==> src/rtl/rv32ima_pkg.sv <==
// Shared types and encodings for the rv32ima memory controller.
package rv32ima_pkg;

    typedef logic [31:0] word_t;

    localparam int unsigned LDST_WIDTH_W = 2;
    typedef logic [LDST_WIDTH_W-1:0] ldst_width_t;

    localparam ldst_width_t LDST_BYTE    = 2'b00;
    localparam ldst_width_t LDST_HALF    = 2'b01;
    localparam ldst_width_t LDST_WORD    = 2'b10;
    localparam ldst_width_t LDST_ILLEGAL = 2'b11;

    typedef enum logic [1:0] {
        IDLE,
        IACC,
        DACC,
        RESP
    } mem_ctrl_state_t;

endpackage

==> src/rtl/mem_lane_align.sv <==
// Byte-lane steering for data accesses: byte enables, store replication,
// load right-justification and misalignment detection. Purely combinational.
module mem_lane_align
    import rv32ima_pkg::*;
(
    input  logic [1:0]  i_off,
    input  ldst_width_t i_width,
    input  word_t       i_store,
    input  word_t       i_rdata,
    output logic [3:0]  o_be,
    output word_t       o_wdata,
    output word_t       o_load,
    output logic        o_misalign
);

    word_t w_shifted;

    // Decode width into lane enables, replicated store data and aligned load data.
    always_comb begin
        o_be       = 4'b0000;
        o_wdata    = '0;
        o_load     = '0;
        o_misalign = 1'b0;
        w_shifted  = i_rdata >> {i_off, 3'b000};
        case (i_width)
            LDST_BYTE: begin
                o_be    = 4'b0001 << i_off;
                o_wdata = {4{i_store[7:0]}};
                o_load  = {24'h000000, w_shifted[7:0]};
            end
            LDST_HALF: begin
                o_be       = 4'b0011 << {i_off[1], 1'b0};
                o_wdata    = {2{i_store[15:0]}};
                o_load     = {16'h0000, w_shifted[15:0]};
                o_misalign = i_off[0];
            end
            LDST_WORD: begin
                o_be       = 4'b1111;
                o_wdata    = i_store;
                o_load     = i_rdata;
                o_misalign = |i_off;
            end
            default: begin
                // Illegal width is reported the same way as a misaligned access.
                o_misalign = 1'b1;
            end
        endcase
    end

endmodule

==> src/rtl/mem_ctrl.sv <==
// Arbitrating memory controller: one instruction fetch port and one data
// load/store port share a single RAM with one command outstanding at a time.
module mem_ctrl
    import rv32ima_pkg::*;
(
    input  logic        clk,
    input  logic        rst,
    // Instruction port
    input  logic        imem_ren,
    input  word_t       imem_addr,
    output word_t       imem_load,
    output logic        ihit,
    // Data port
    input  logic        dmem_ren,
    input  logic        dmem_wen,
    input  word_t       dmem_addr,
    input  word_t       dmem_store,
    input  ldst_width_t dmem_width,
    output word_t       dmem_load,
    output logic        dhit,
    output logic        dmem_err,
    // RAM port
    output logic [29:0] ram_addr,
    output logic        ram_ren,
    output logic        ram_wen,
    output logic [3:0]  ram_be,
    output word_t       ram_wdata,
    input  word_t       ram_rdata,
    input  logic        ram_ready
);

    mem_ctrl_state_t r_state;
    logic            r_last_data;   // previous grant went to the data port
    logic [1:0]      r_off;
    ldst_width_t     r_width;
    logic            r_is_store;
    logic            r_conflict;    // ren and wen were both asserted at grant

    logic        r_ihit;
    logic        r_dhit;
    logic        r_dmem_err;
    word_t       r_imem_load;
    word_t       r_dmem_load;
    logic [29:0] r_ram_addr;
    logic        r_ram_ren;
    logic        r_ram_wen;
    logic [3:0]  r_ram_be;
    word_t       r_ram_wdata;

    logic        w_dreq;
    logic        w_grant_data;
    logic [1:0]  w_lane_off;
    ldst_width_t w_lane_width;
    logic [3:0]  w_be;
    word_t       w_wdata;
    word_t       w_load;
    logic        w_misalign;
    logic        w_unused_iaddr;

    assign w_dreq       = dmem_ren | dmem_wen;
    // Data wins unless it also won last time and a fetch is waiting.
    assign w_grant_data = w_dreq & ~(imem_ren & r_last_data);

    // In IDLE the lane logic sees the live request; afterwards the latched one.
    assign w_lane_off   = (r_state == IDLE) ? dmem_addr[1:0] : r_off;
    assign w_lane_width = (r_state == IDLE) ? dmem_width     : r_width;

    // Fetches are always whole words.
    assign w_unused_iaddr = ^imem_addr[1:0];

    mem_lane_align u_lane (
        .i_off      (w_lane_off),
        .i_width    (w_lane_width),
        .i_store    (dmem_store),
        .i_rdata    (ram_rdata),
        .o_be       (w_be),
        .o_wdata    (w_wdata),
        .o_load     (w_load),
        .o_misalign (w_misalign)
    );

    // Controller FSM with registered RAM commands and response pulses.
    always_ff @(posedge clk) begin
        if (rst) begin
            r_state     <= IDLE;
            r_last_data <= 1'b0;
            r_off       <= 2'b00;
            r_width     <= LDST_BYTE;
            r_is_store  <= 1'b0;
            r_conflict  <= 1'b0;
            r_ihit      <= 1'b0;
            r_dhit      <= 1'b0;
            r_dmem_err  <= 1'b0;
            r_imem_load <= '0;
            r_dmem_load <= '0;
            r_ram_addr  <= '0;
            r_ram_ren   <= 1'b0;
            r_ram_wen   <= 1'b0;
            r_ram_be    <= 4'b0000;
            r_ram_wdata <= '0;
        end else begin
            r_ihit     <= 1'b0;
            r_dhit     <= 1'b0;
            r_dmem_err <= 1'b0;
            case (r_state)
                IDLE: begin
                    if (w_grant_data) begin
                        r_last_data <= 1'b1;
                        r_off       <= dmem_addr[1:0];
                        r_width     <= dmem_width;
                        r_is_store  <= dmem_wen;
                        r_conflict  <= dmem_ren & dmem_wen;
                        if (w_misalign) begin
                            r_dhit      <= 1'b1;
                            r_dmem_err  <= 1'b1;
                            r_dmem_load <= '0;
                            r_state     <= RESP;
                        end else begin
                            r_ram_addr  <= dmem_addr[31:2];
                            r_ram_be    <= w_be;
                            r_ram_wdata <= w_wdata;
                            r_ram_wen   <= dmem_wen;
                            r_ram_ren   <= ~dmem_wen;
                            r_state     <= DACC;
                        end
                    end else if (imem_ren) begin
                        r_last_data <= 1'b0;
                        r_ram_addr  <= imem_addr[31:2];
                        r_ram_be    <= 4'b1111;
                        r_ram_ren   <= 1'b1;
                        r_ram_wen   <= 1'b0;
                        r_state     <= IACC;
                    end
                end
                IACC: begin
                    if (ram_ready) begin
                        r_ram_ren   <= 1'b0;
                        r_imem_load <= ram_rdata;
                        r_ihit      <= 1'b1;
                        r_state     <= RESP;
                    end
                end
                DACC: begin
                    if (ram_ready) begin
                        r_ram_ren  <= 1'b0;
                        r_ram_wen  <= 1'b0;
                        if (!r_is_store) begin
                            r_dmem_load <= w_load;
                        end
                        r_dhit     <= 1'b1;
                        r_dmem_err <= r_conflict;
                        r_state    <= RESP;
                    end
                end
                RESP: begin
                    r_state <= IDLE;
                end
                default: begin
                    r_state <= IDLE;
                end
            endcase
        end
    end

    assign ihit      = r_ihit;
    assign dhit      = r_dhit;
    assign dmem_err  = r_dmem_err;
    assign imem_load = r_imem_load;
    assign dmem_load = r_dmem_load;
    assign ram_addr  = r_ram_addr;
    assign ram_ren   = r_ram_ren;
    assign ram_wen   = r_ram_wen;
    assign ram_be    = r_ram_be;
    assign ram_wdata = r_ram_wdata;

endmodule

==> config.mk <==
export PLATFORM = asap7
export DESIGN_NAME = mem_ctrl
export DESIGN_NICKNAME = d
export VERILOG_FILES = /design/src/rtl/rv32ima_pkg.sv /design/src/rtl/mem_lane_align.sv /design/src/rtl/mem_ctrl.sv
export SDC_FILE = /design/constraint.sdc
export NUM_CORES = 1
export LEC_CHECK = 0
export BUFFER_PORTS_ARGS = -buffer_cell BUFx2_ASAP7_75t_R
export CAP_MARGIN = 20
export CORE_MARGIN = 1
export CORE_UTILIZATION = 52
export CORNER = BC
export CTS_BUF_LIST = BUFx4_ASAP7_75t_R BUFx8_ASAP7_75t_R BUFx16f_ASAP7_75t_R
export DETAILED_ROUTE_END_ITERATION = 8
export PLACE_DENSITY = 0.82
export SYNTH_ARGS = -nofsm -noshare
export SYNTH_HDL_FRONTEND = slang
export SYNTH_SLANG_ARGS = --single-unit
==> constraint.sdc <==
# times in ps, capacitances in fF
create_clock -name clk -period 250 [get_ports clk]
set_input_delay 25 -clock clk [delete_from_list [all_inputs] [get_ports clk]]
set_output_delay 25 -clock clk [all_outputs]
set_load 1 [all_outputs]
## Word-level counts from Yosys, hierarchy flattened

Index checks and enable logic that the tools add are counted.
W data, S select, Z words.

| cells by class | value |
|---|---|
| reductions and logical operators | 17 |
| divide/modulo/power cells | 0 |
| bitwise gates (word level) | 8 |
| muxes and demuxes | 38 |
| order comparisons | 0 |
| eq/ne operators | 13 |
| multiply operators | 0 |
| shift operators | 3 |
| add/subtract/negate cells | 0 |

Operators with widths:

| kind | count |
|---|---|
| $pmux W32 S3 | 2 |
| $mux W32 | 4 |
| $mux W30 | 3 |
| $pmux W32 S2 | 1 |
| $shr A32 B5 Y16 | 1 |
| $mux W1 | 13 |
| $mux W4 | 3 |
| $pmux W4 S3 | 1 |
| $mux W2 | 5 |
| $ne A2 B2 Y1 const B | 4 |
| $pmux W1 S2 | 4 |
| $reduce_and A2 Y1 | 4 |
| $reduce_and A4 Y1 | 2 |
| $eq A2 B2 Y1 const B | 3 |
| $ne A3 B3 Y1 const B | 2 |
| $pmux W2 S3 | 1 |
| $reduce_and A3 Y1 | 2 |
| $reduce_bool A2 Y1 | 3 |
| $reduce_or A2 Y1 | 3 |
| $reduce_and A5 Y1 | 1 |
| $eq A2 B1 Y1 const B | 2 |
| $logic_not A2 Y1 | 2 |
| $ne A2 B1 Y1 const B | 2 |
| $not A1 Y1 | 4 |
| other kinds (5) | 7 |

| word-level totals | value |
|---|---|
| input bits | 136 |
| RAM bits | 0 |
| register bits after elaboration | 144 |
| memory bits (read-only) | 0 |
| memories kept | 0 |
| logic and storage cells | 95 |
| latch bits | 0 |

## Longest topological paths before layout

Gate-level depths: netlist of run 1.

| logic depth | value |
|---|---|
| depth after elaboration | 7 |
| depth in mapped cells | 9 |
| mapped depth without buffers | 6 |

## Cells and area by module

A second synthesis of run 1 with hierarchy kept.

| unflattened totals | value |
|---|---|
| cells, all modules | 935 |
| area, all modules | 114.570 µm² |

By module, submodules not included:

| module | area each (µm²) | cells an instance | instances |
|---|---|---|---|
| mem_ctrl | 99.231 | 776 | 1 |
| mem_lane_align | 15.338 | 159 | 1 |

## Least setup slack after synthesis of run 1

No wires, ideal clock.

| path | value |
|---|---|
| kind | register to register |
| start point | register r_state[0] |
| end point | register r_ram_addr[0], in the netlist ram_addr[0] |
| cell stages (with the launch flop) | 10 |
| arrival | 209.2 ps |
| library setup time | 15.2 ps |
| path buffers | 3 |
| setup slack | 25.6 ps |
| path through | DFFHQNx1 -> BUFx6f -> AND4x1 -> AO21x2 -> AO21x2 -> AO31x2 -> BUFx3 -> BUFx3 -> NAND2x1 -> OA211x2 |

| between the ends | value |
|---|---|
| cells in the longest elaborated chain, start to end | 6 |

Ends and longest elaborated chain:

| element | line | source |
|---|---|---|
| start: declaration | mem_ctrl.sv:32 | `mem_ctrl_state_t r_state;` |
| start signal: assignment | mem_ctrl.sv:85 | `r_state <= IDLE;` |
| start signal: assignment | mem_ctrl.sv:117 | `r_state <= RESP;` |
| start signal: assignment | mem_ctrl.sv:124 | `r_state <= DACC;` |
| $logic_not A2 Y1 * | mem_ctrl.sv:65, mem_ctrl.sv:66, mem_ctrl.sv:105 |  |
| $mux W2, on equally long branches | mem_ctrl.sv:66, mem_ctrl.sv:65 |  |
| $eq A2 B2 Y1, or another cell as far along | mem_lane_align.sv:25 | `case (i_width)` |
| $pmux W1 S3 | mem_lane_align.sv:25 |  |
| $ne A2 B2 Y1 (no line) | -- |  |
| $reduce_and A3 Y1 (no line) * | -- |  |
| end signal: assignment | mem_ctrl.sv:119 | `r_ram_addr <= dmem_addr[31:2];` |
| end signal: assignment | mem_ctrl.sv:128 | `r_ram_addr <= imem_addr[31:2];` |
| end: declaration | mem_ctrl.sv:44 | `logic [29:0] r_ram_addr;` |

Every way passes the cells marked *; elsewhere a longest branch is shown, timed or not.
A chain may end at the register's enable or synchronous reset.

## Final worst setup path of run 1

| path | value |
|---|---|
| start point | register r_state[0] |
| end point | register r_ram_wdata[14], in the netlist ram_wdata[14] |

| between the ends | value |
|---|---|
| cells in the longest elaborated chain, start to end | 6 |

Ends and longest elaborated chain:

| element | line | source |
|---|---|---|
| $logic_not A2 Y1 * | mem_ctrl.sv:65, mem_ctrl.sv:66, mem_ctrl.sv:105 |  |
| $mux W2, on equally long branches | mem_ctrl.sv:66, mem_ctrl.sv:65 |  |
| $eq A2 B2 Y1, or another cell as far along | mem_lane_align.sv:25 |  |
| $pmux W1 S3 | mem_lane_align.sv:25 |  |
| $not A1 Y1 (no line) | -- |  |
| $reduce_and A3 Y1 (no line) | -- |  |
| end signal: assignment | mem_ctrl.sv:121 | `r_ram_wdata <= w_wdata;` |
| end: declaration | mem_ctrl.sv:48 | `word_t r_ram_wdata;` |

Marks and branches as above.

==> results of run 1 <==
how the worst min path moves through the flow:
stage                   startpoint            end
floorplan           dmem_store[24]  ram_wdata[24]
global placement     ram_wdata[30]  ram_wdata[30]
detailed placement       ram_be[1]      ram_be[1]
CTS                   imem_addr[9]    ram_addr[7]
global route        dmem_store[19]  ram_wdata[19]
finish              dmem_store[27]  ram_wdata[27]
cells in the mapped netlist (all sizes together) (7+ instances only):
master	number	area [um^2]
AO32	34	3.97
DFFHQN	144	42.0
NAND2	84	7.41
NOR2	8	0.758
OA21	31	3.16
AND2	70	6.18
OR3	7	0.612
AOI22	7	1.02
OAI21	11	1.28
OA211	79	9.21
AO22	17	2.25
AO21	50	4.42
INV	150	6.56
AND3	23	2.01
AO221	18	2.62
AOI221	16	3.27
BUF	62	5.19
power groups by stage:
stage	combinational [mW]	sequential, mW	clock (mW)
floorplan	1.49	1.46	0
global placement	1.87	1.47	0
detailed placement	1.88	1.48	0
CTS	2.06	1.45	1.12
global route	2.24	1.47	1.15
finish	2.17	1.46	1.12
metrics by stage:
stage,total power [mW],cell area [um^2]
after floorplan,2.95,105
after global placement,3.34,125
after detailed placement,3.36,125
after CTS,4.63,149
after global routing,4.86,154
final,4.75,154
repair_timing:
action / in CTS / in global routing
resized for setup: 0 / 1
setup endpoints to repair: 0 / 34
hold endpoints to repair: 144 / 31
setup buffers: 0 / 2
hold buffers: 241 / 62
worst max-delay path, delay by kind of cell (launching register included):
kind                   cells  cell delay (ps)
flip-flops                 1               53
AO/OA/AOI/OAI              3               57
buffers and inverters      2               40
AND/OR/NAND/NOR            3               84
cells by family (layout without fill, tap and decap cells):
group	Yosys count	in the layout
flip-flops	144	144
XOR/XNOR	2	2
buffers and inverters	212	776
AND/OR/NAND/NOR	201	202
AO/OA/AOI/OAI	276	276
placed cells by master, fill, tap and decap left out, types with 2 or more instances in the layout:
cell type  Yosys  final
AND4x1         3      3
OAI21x1       11     11
OA21x2        31     31
INVx2          0      6
BUFx6f         7      9
BUFx2         46    571
OA211x2       79     79
NOR2x1         7      7
INVx6          0      2
AOI221x1      16     16
BUFx4          0      3
AO21x2         3      3
BUFx3          8     16
OR2x2          3      3
OR4x1          2      2
AO22x1        16     16
AO21x1        47     47
AO32x1        34     34
BUFx16f        0     17
DFFHQNx1     144    143
OA22x2         2      2
INVx1        150    149
AO221x1       18     18
AOI21x1        5      5
NAND2x1       83     84
AND2x2        69     69
AND3x1        23     23
AOI211x1       3      3
OR3x1          7      6
AOI22x1        7      7
routing by layer:
metal	global-route usage, %	vias up
M6	0	0
M1	-	3979
M4	4.39	232
M3	32.2	1017
M7	0	-
M5	4.67	2
M2	28.3	5519
sequential cells by signal, indices dropped and copies added, names as in the netlist, 2 cells and up:
register / cells
r_state: 2
ram_addr: 30
imem_load: 32
r_off: 2
r_width: 2
dmem_load: 32
ram_be: 4
ram_wdata: 32
area by class of cell:
type | instances | area (um^2)
Tap cell | 104 | 3.03
Sequential cell | 144 | 42.0
Timing Repair Buffer | 596 | 44.3
Fill cell | 861 | 44.6
Inverter | 150 | 6.58
Clock inverter | 9 | 0.700
Multi-Input combinational cell | 480 | 51.4
Clock buffer | 21 | 5.93
==> results.sh, run 1 <==
export IMPL_period_share_pct=98.2
export IMPL_routabilityCongestion=0.584
export IMPL_drv_slew=0
export IMPL_synthCells=835
export IMPL_syn_area_um2=105
export IMPL_cts_sinks=144
export IMPL_post_route_util_pct=77.5
export IMPL_regToRegEndpoint="ram_wdata[14]"
export IMPL_clk_latency_ps=78
export IMPL_grt_use_total_pct=14.4
export IMPL_status="completed"
export IMPL_hold_ws_ps=2.39
export IMPL_start_kind="flop"
export IMPL_worstHoldPathType="in2reg"
export IMPL_p_sw_mw=1.64
export IMPL_nNetsFinal=1525
export IMPL_p_clk_share_pct=23.5
export IMPL_drtIter0Drc=345
export IMPL_relSlewSlack_pct=73.2
export IMPL_setup_viol=0
export IMPL_worstSetupPathType="reg2reg"
export IMPL_synth_compound_area_share_pct=31.6
export IMPL_max_freq_mhz=4070
export IMPL_pre_cts_ws_ps=8.28
export IMPL_peakVddDrop_uv=10700
export IMPL_endpoint_kind="flop"
export IMPL_ys_warn_count=1
export IMPL_critPathCapture="ram_wdata[14]"
export IMPL_io_pins=271
export IMPL_fin_crit_ps=245
export IMPL_max_stage_delay_ps=53
export IMPL_drc=0
export IMPL_arrival_ps=315
export IMPL_post_drt_wl_per_cell_um=2.25
export IMPL_numCtsBuffers=17
export IMPL_crit_top_cell="AO21x1"
export IMPL_highest_layer="M6"
export IMPL_yosys_area_share_xor_xnor_pct=0.305
export IMPL_synthFlopType="DFFHQNx1"
export IMPL_rsz0062_at_grt="no"
export IMPL_syn_avg_cell_area_um2=0.126
export IMPL_post_place_cells=1168
export IMPL_reg2reg_slack_ps=5
export IMPL_synth_cell_types=37
export IMPL_vias=10700
export IMPL_antenna_left=0
export IMPL_holdPathStages=6
export IMPL_drive_gt1_share_pct=58.9
export IMPL_power_static_leakage_nw=97.3
export IMPL_grt_first_pass_wirelength_mm=4.82
export IMPL_timing_rr_start="r_state[0]"
export IMPL_n_antenna_cell=0
export IMPL_dieArea_um2=263
export IMPL_path_clk_slew_ps=12
export IMPL_skew_ps=6.06
export IMPL_switching_share_pct=34.5
export IMPL_cts_root_buf="BUFx4"
export IMPL_worst_r2r_path_depth=8
export IMPL_wl_m4_um=419
export IMPL_areaGrowthSynthToFinish_pct=46.6
export IMPL_yosys_area_share_simple_pct=17.0
export IMPL_initial_core_util_pct=52.9
export IMPL_cp_required_ps=320
export IMPL_grt_overflow=0
export IMPL_clk_path_buf_depth=2
export IMPL_pwr_share_comb_pct=45.7
export IMPL_drtPass1Iterations=5
export IMPL_core_um2=199
export IMPL_crit_start="r_state[0]"
export IMPL_cp_max_fo=7
export IMPL_synthAdderAreaFrac_pct=0
export IMPL_powerDensity_mw_per_mm2=30800
export IMPL_die_h_um=16.2
export IMPL_async_flop_share_pct=0
export IMPL_syn_nets=971
export IMPL_cpMaxStageDelayCell="DFFHQNx1"
export IMPL_m3RoutedLength_mm=1.78
export IMPL_die_x_um=16.2
export IMPL_wirelength_mm=3.39
export IMPL_placementRows=52
export IMPL_synth_seq_cells=144
export IMPL_fin_cells=1504
export IMPL_grt_max_degree=63
export IMPL_hold_viol=0
export IMPL_max_cap_viol_count=0
export IMPL_p_seq_share_pct=30.7
export IMPL_cts_tree="done"
export IMPL_io_buffer_count=268
export IMPL_yosysSeqAreaShare_pct=40.0
export IMPL_worst_slew_pin_slew_ps=85.7
export IMPL_crit_chain="NAND2x2, BUFx3, AND3x1, AO21x1, AND4x1, AO21x1, AOI221x1, BUFx2"
export IMPL_synth_comb_area_leader="compound AO/OA/AOI/OAI gates"
export IMPL_vias_per_cell=7.15
export IMPL_hpwl_mm=2.01
export IMPL_grt_pass1_vias=9596
export IMPL_setup_ws_ps=4.51
export IMPL_cts_htree_levels=4
export IMPL_final_setup_tns_ps=0
export IMPL_wirelength_m2_mm=1.00
export IMPL_internal_power_mw=3.11
No activity file was read; power rests on OpenSTA's default activity.
==> run 2: changes to the inputs <==
--- a/config.mk
+++ b/config.mk
@@ -6,13 +6,15 @@
 export NUM_CORES = 1
 export LEC_CHECK = 0
 export BUFFER_PORTS_ARGS = -buffer_cell BUFx2_ASAP7_75t_R
-export CAP_MARGIN = 20
+export CAP_MARGIN = 40
+export CELL_PAD_IN_SITES_DETAIL_PLACEMENT = 1
+export CELL_PAD_IN_SITES_GLOBAL_PLACEMENT = 2
 export CORE_MARGIN = 1
-export CORE_UTILIZATION = 52
+export CORE_UTILIZATION = 32
 export CORNER = BC
 export CTS_BUF_LIST = BUFx4_ASAP7_75t_R BUFx8_ASAP7_75t_R BUFx16f_ASAP7_75t_R
 export DETAILED_ROUTE_END_ITERATION = 8
-export PLACE_DENSITY = 0.82
+export PLACE_DENSITY_LB_ADDON = 0.1
 export SYNTH_ARGS = -nofsm -noshare
 export SYNTH_HDL_FRONTEND = slang
 export SYNTH_SLANG_ARGS = --single-unit
==> run 2 against run 1 <==
Clock skew is 1.0 ps lower. Critical path depth is 1 lower. Final cell count up 5.3%. Non-clock buffer count grew 52. Core utilization fell by 28 points. Fmax up 1.5%. Via count is 4.7% lower. Largest cell class unchanged.
==> results.sh, run 2 (synthesis results as in run 1) <==
export IMPL_die_x_um=20.1
export IMPL_clk_path_buf_depth=2
export IMPL_worst_r2r_path_depth=7
export IMPL_peakVddDrop_uv=9970
export IMPL_fin_crit_ps=242
export IMPL_n_antenna_cell=0
export IMPL_grt_use_total_pct=9.83
export IMPL_dieArea_um2=405
export IMPL_die_h_um=20.1
export IMPL_setup_viol=0
export IMPL_arrival_ps=315
export IMPL_status="completed"
export IMPL_p_seq_share_pct=29.5
export IMPL_crit_start="r_state[1]"
export IMPL_layout_common_cells="BUFx2, INVx1, DFFHQNx1, NAND2x1, OA211x2"
export IMPL_path_clk_slew_ps=15
export IMPL_cp_max_fo=20
export IMPL_start_kind="flop"
export IMPL_vias=10200
export IMPL_pre_cts_ws_ps=9.83
export IMPL_relSlewSlack_pct=63.6
export IMPL_cts_htree_levels=4
export IMPL_antenna_left=0
export IMPL_pwr_share_comb_pct=45.7
export IMPL_nNetsFinal=1576
export IMPL_setup_ws_ps=8.13
export IMPL_vias_per_cell=6.47
export IMPL_cp_top_family="compound AO/OA/AOI/OAI gates"
export IMPL_wirelength_mm=3.41
export IMPL_cpMaxStageDelayCell="DFFHQNx2"
export IMPL_grt_overflow=0
export IMPL_drive_gt1_share_pct=60.5
export IMPL_switching_share_pct=33.8
export IMPL_cts_sinks=144
export IMPL_cts_tree="done"
export IMPL_areaGrowthSynthToFinish_pct=51.5
export IMPL_grt_pass1_vias=9612
export IMPL_max_stage_delay_ps=50
export IMPL_power_static_leakage_nw=100
export IMPL_grt_max_degree=88
export IMPL_initial_core_util_pct=32.6
export IMPL_io_pins=271
export IMPL_skew_ps=5.04
export IMPL_path_buf_inv=1
export IMPL_final_setup_tns_ps=0
export IMPL_post_drt_wl_per_cell_um=2.15
export IMPL_worst_slew_pin_slew_ps=117
export IMPL_final_common_cell="BUFx2"
export IMPL_m3RoutedLength_mm=1.64
export IMPL_critPathCapture="ram_wdata[22]"
export IMPL_fillCellCount=2410
export IMPL_wl_m4_um=260
export IMPL_clk_latency_ps=78
export IMPL_cp_required_ps=323
export IMPL_cts_root_buf="BUFx4"
export IMPL_rsz0062_at_grt="no"
export IMPL_reg2reg_slack_ps=8
export IMPL_worstSetupPathType="reg2reg"
export IMPL_drc=0
export IMPL_grt_first_pass_wirelength_mm=5.05
export IMPL_timing_rr_start="r_state[1]"
export IMPL_core_um2=322
export IMPL_hold_viol=0
export IMPL_highest_layer="M5"
export IMPL_regToRegEndpoint="ram_wdata[22]"
export IMPL_routabilityCongestion=0.559
export IMPL_period_share_pct=96.7
export IMPL_endpoint_kind="flop"
export IMPL_worstHoldPathType="in2reg"
export IMPL_hpwl_mm=2.26
export IMPL_drtIter0Drc=218
export IMPL_path_depth=7
export IMPL_numCtsBuffers=17
export IMPL_drv_slew=0
export IMPL_max_cap_viol_count=0
export IMPL_p_clk_share_pct=24.7
export IMPL_p_sw_mw=1.66
export IMPL_drtPass1Iterations=4
export IMPL_powerDensity_mw_per_mm2=30800
export IMPL_placementRows=66
export IMPL_io_buffer_count=268
export IMPL_internal_power_mw=3.25
export IMPL_crit_chain="AND2x4, OR3x1, AO22x2, AO21x2, AO221x1, BUFx2, OA211x2"
export IMPL_max_freq_mhz=4130
export IMPL_wirelength_m2_mm=1.36
-- run 2: worst register-to-register path: stages (launching register included) --
cell	delay [ps]
DFFHQNx2	50
AND2x4	24
OR3x1	26
AO22x2	25
AO21x2	40
AO221x1	35
BUFx2	13
OA211x2	24
-- run 2: timing repair --
item,CTS,global route
hold buffers,248,97
gates resized for setup,0,4
endpoints found under the hold margin,144,41
setup buffers,0,2
setup endpoints to repair,0,7
-- run 2: area by class of cell --
cell class / instances / area (um^2) / area share (%)
clock buffer: 22 / 6.40 / 4.02
clock inverter: 9 / 0.816 / 0.513
inverter: 150 / 6.58 / 4.13
multi-input combinational: 479 / 51.4 / 32.3
sequential: 144 / 42.0 / 26.4
tap: 132 / 3.85 / 2.42
timing repair buffer: 648 / 48.1 / 30.2
-- run 2: per-layer routing --
metal | global-route usage (%) | vias to the layer above
M1 | - | 4081
M2 | 21.6 | 5488
M3 | 19.6 | 517
M4 | 3.78 | 156
M5 | 2.98 | 0
M6 | 0 | 0
M7 | 0 | -
-- run 2: through the flow --
stage / util [%] / hold WS, ps / total power, mW / instance area, um^2 / std cells
finish: 49.4 / 0.297 / 4.90 / 159 / 1584
global route: 49.4 / 0.0282 / 5.08 / 159 / 1584
CTS: 47.1 / -24.1 / 4.85 / 152 / 1485
detailed placement: 39.3 / 39.5 / 3.44 / 127 / 1206
global placement: 39.3 / 39.1 / 3.44 / 127 / 1206
floorplan: - / 31.2 / 2.95 / 105 / 835
-- run 2: worst min-delay path by stage --
stage | startpoint | to | slack, ps | depth (start not counted)
floorplan | dmem_store[24] | ram_wdata[24] | 31 | 2
global placement | ram_wdata[30] | ram_wdata[30] | 39 | 1
detailed placement | ram_wdata[30] | ram_wdata[30] | 39 | 1
CTS | imem_addr[28] | ram_addr[26] | -24 | 3
global route | ram_rdata[0] | dmem_load[0] | 0.03 | 5
finish | dmem_store[26] | ram_wdata[26] | 0.3 | 6
-- run 2: power groups by stage --
stage                     registers, mW  clock network (mW)  logic [mW]
final                              1.45                1.21        2.24
after global routing               1.46                1.26        2.36
after CTS                          1.45                1.23        2.18
after detailed placement           1.47                   0        1.96
after global placement             1.47                   0        1.96
after floorplan                    1.46                   0        1.49
==> run 3: changes to the inputs <==
--- a/config.mk
+++ b/config.mk
@@ -10,7 +10,7 @@
 export CELL_PAD_IN_SITES_DETAIL_PLACEMENT = 1
 export CELL_PAD_IN_SITES_GLOBAL_PLACEMENT = 2
 export CORE_MARGIN = 1
-export CORE_UTILIZATION = 32
+export CORE_UTILIZATION = 34
 export CORNER = BC
 export CTS_BUF_LIST = BUFx4_ASAP7_75t_R BUFx8_ASAP7_75t_R BUFx16f_ASAP7_75t_R
 export DETAILED_ROUTE_END_ITERATION = 8
==> constraint.sdc (replaced) <==
# times in ps, capacitances in fF
create_clock -name clk -period 310 [get_ports clk]
set_input_delay 31 -clock clk [delete_from_list [all_inputs] [get_ports clk]]
set_output_delay 31 -clock clk [all_outputs]
set_load 1 [all_outputs]
==> run 3 against run 2 <==
Core utilization is 1.2 points higher. Fmax is 13% lower. Hold slack better by 2.6 ps. Critical path type unchanged. Largest power group unchanged. Highest routed layer unchanged.
==> results.sh, run 3 (synthesis results as in run 1) <==
export IMPL_power_static_leakage_nw=95.7
export IMPL_relSlewSlack_pct=45.2
export IMPL_nNetsFinal=1494
export IMPL_vias=9863
export IMPL_antenna_left=0
export IMPL_period_share_pct=89.5
export IMPL_drv_slew=0
export IMPL_status="completed"
export IMPL_drtIter0Drc=213
export IMPL_routabilityCongestion=0.542
export IMPL_initial_core_util_pct=34.6
export IMPL_clk_path_buf_depth=2
export IMPL_grt_pass1_vias=9577
export IMPL_grt_overflow=0
export IMPL_io_buffer_count=268
export IMPL_hold_end="ram_wdata[2]"
export IMPL_n_antenna_cell=0
export IMPL_wirelength_mm=3.28
export IMPL_io_pins=271
export IMPL_arrival_ps=351
export IMPL_final_setup_tns_ps=0
export IMPL_cts_setup_buffers=0
export IMPL_hpwl_mm=2.24
export IMPL_worstHoldPathType="in2reg"
export IMPL_place_area_um2=125
export IMPL_core_um2=303
export IMPL_numCtsBuffers=17
export IMPL_pre_cts_ws_ps=37.3
export IMPL_cts_tree="done"
export IMPL_holdPathStages=5
export IMPL_post_drt_wl_per_cell_um=2.19
export IMPL_cts_sinks=144
export IMPL_vias_per_cell=6.58
export IMPL_path_clk_slew_ps=14
export IMPL_rsz0062_at_grt="no"
export IMPL_p_seq_share_pct=30.4
export IMPL_grt_first_pass_wirelength_mm=4.98
export IMPL_max_freq_mhz=3600
export IMPL_hold_viol=0
export IMPL_switching_share_pct=34.4
export IMPL_die_h_um=19.6
export IMPL_reg2reg_slack_ps=32
export IMPL_worstSetupPathType="reg2reg"
export IMPL_areaGrowthSynthToFinish_pct=46.0
export IMPL_cp_max_fo=18
export IMPL_skew_ps=4.79
export IMPL_drc=0
export IMPL_powerDensity_mw_per_mm2=25000
export IMPL_grt_max_degree=47
export IMPL_cp_required_ps=383
export IMPL_drive_gt1_share_pct=58.0
export IMPL_internal_power_mw=2.52
export IMPL_clk_latency_ps=78
export IMPL_regToRegEndpoint="ram_wdata[31]"
export IMPL_cts_root_buf="BUFx4"
export IMPL_final_common_cell="BUFx2"
export IMPL_p_sw_mw=1.32
export IMPL_die_x_um=19.6
export IMPL_worst_r2r_path_depth=7
export IMPL_max_cap_viol_count=0
export IMPL_hp_start="dmem_store[2]"
export IMPL_grt_use_total_pct=10.2
export IMPL_placementRows=64
export IMPL_peakVddDrop_uv=7800
export IMPL_setup_ws_ps=32.4
export IMPL_worst_slew_pin_slew_ps=175
export IMPL_setup_viol=0
export IMPL_pwr_share_comb_pct=44.0
export IMPL_start_kind="flop"
export IMPL_fin_crit_ps=278
export IMPL_drtPass1Iterations=4
export IMPL_cts_htree_levels=4
export IMPL_layout_common_cells="BUFx2, INVx1, DFFHQNx1, NAND2x1, OA211x2"
export IMPL_endpoint_kind="flop"
export IMPL_dieArea_um2=383
export IMPL_timing_rr_start="r_state[1]"
export IMPL_fin_area_um2=153
export IMPL_p_clk_share_pct=25.6
## run 3: changes by cell type in the layout (fill, tap and decap cells not counted), sizes merged
cell,previous run,this run
BUF,670,587
CKINVDC,0,3
INV,159,157
## run 3: cell type report
class,instances,area [um^2]
clock inverter,10,1.68
sequential,144,42.0
inverter,150,6.58
timing repair buffer,566,41.8
multi-input combinational,479,51.4
tap,128,3.73
fill,2256,150
clock buffer,21,6.23
## run 3: worst max-delay path by stage
stage | from | to | slack [ps] | cells past startpoint
6_report | r_state[1] | ram_wdata[31] | 32 | 7
5_1_grt | r_state[1] | ram_wdata[31] | 24 | 7
4_1_cts | r_state[1] | ram_wdata[28] | 40 | 7
3_5_place_dp | r_state[1] | ram_wdata[31] | 37 | 7
3_3_place_gp | r_state[1] | ram_wdata[31] | 36 | 7
2_1_floorplan | r_state[0] | ram_addr[0] | 86 | 9
## run 3: routing by layer
layer | global-route usage, % | wire (um)
M7 | 0 | 0
M3 | 20.6 | 1580
M2 | 22.8 | 1290
M5 | 3.00 | 143
M6 | 0 | 0
M4 | 3.10 | 270
## run 3: per-stage QoR
stage          utilization [%]  hold WS [ps]  instances  power, mW
6_report                  50.6          2.89       1498       3.84
5_1_grt                   50.6         0.394       1498       3.98
4_1_cts                   49.8         -14.3       1466       3.85
3_5_place_dp              41.3          39.7       1188       2.72
3_3_place_gp              41.2          39.5       1187       2.72
2_1_floorplan                -          37.2        835       2.38
## run 3: what timing repair did
action	4_1_cts	5_1_grt
gates resized for setup	0	0
hold buffers	247	32
endpoints found under the hold margin	139	20
## run 3: worst max-delay path: stages (launching register included)
cell and delay [ps]:
DFFHQNx1 59, NAND2x2 42, NAND2x1 21, OA211x2 46, BUFx3 29, AO222x2 33
BUFx2 14, OA211x2 21
## run 3: power groups by stage
stage                     Combinational (mW)  Sequential (mW)  Clock, mW
after floorplan                         1.20             1.17          0
after global placement                  1.52             1.19          0
after detailed placement                1.53             1.19          0
after CTS                               1.68             1.17      0.994
after global routing                    1.78             1.18       1.02
final                                   1.69             1.17      0.983
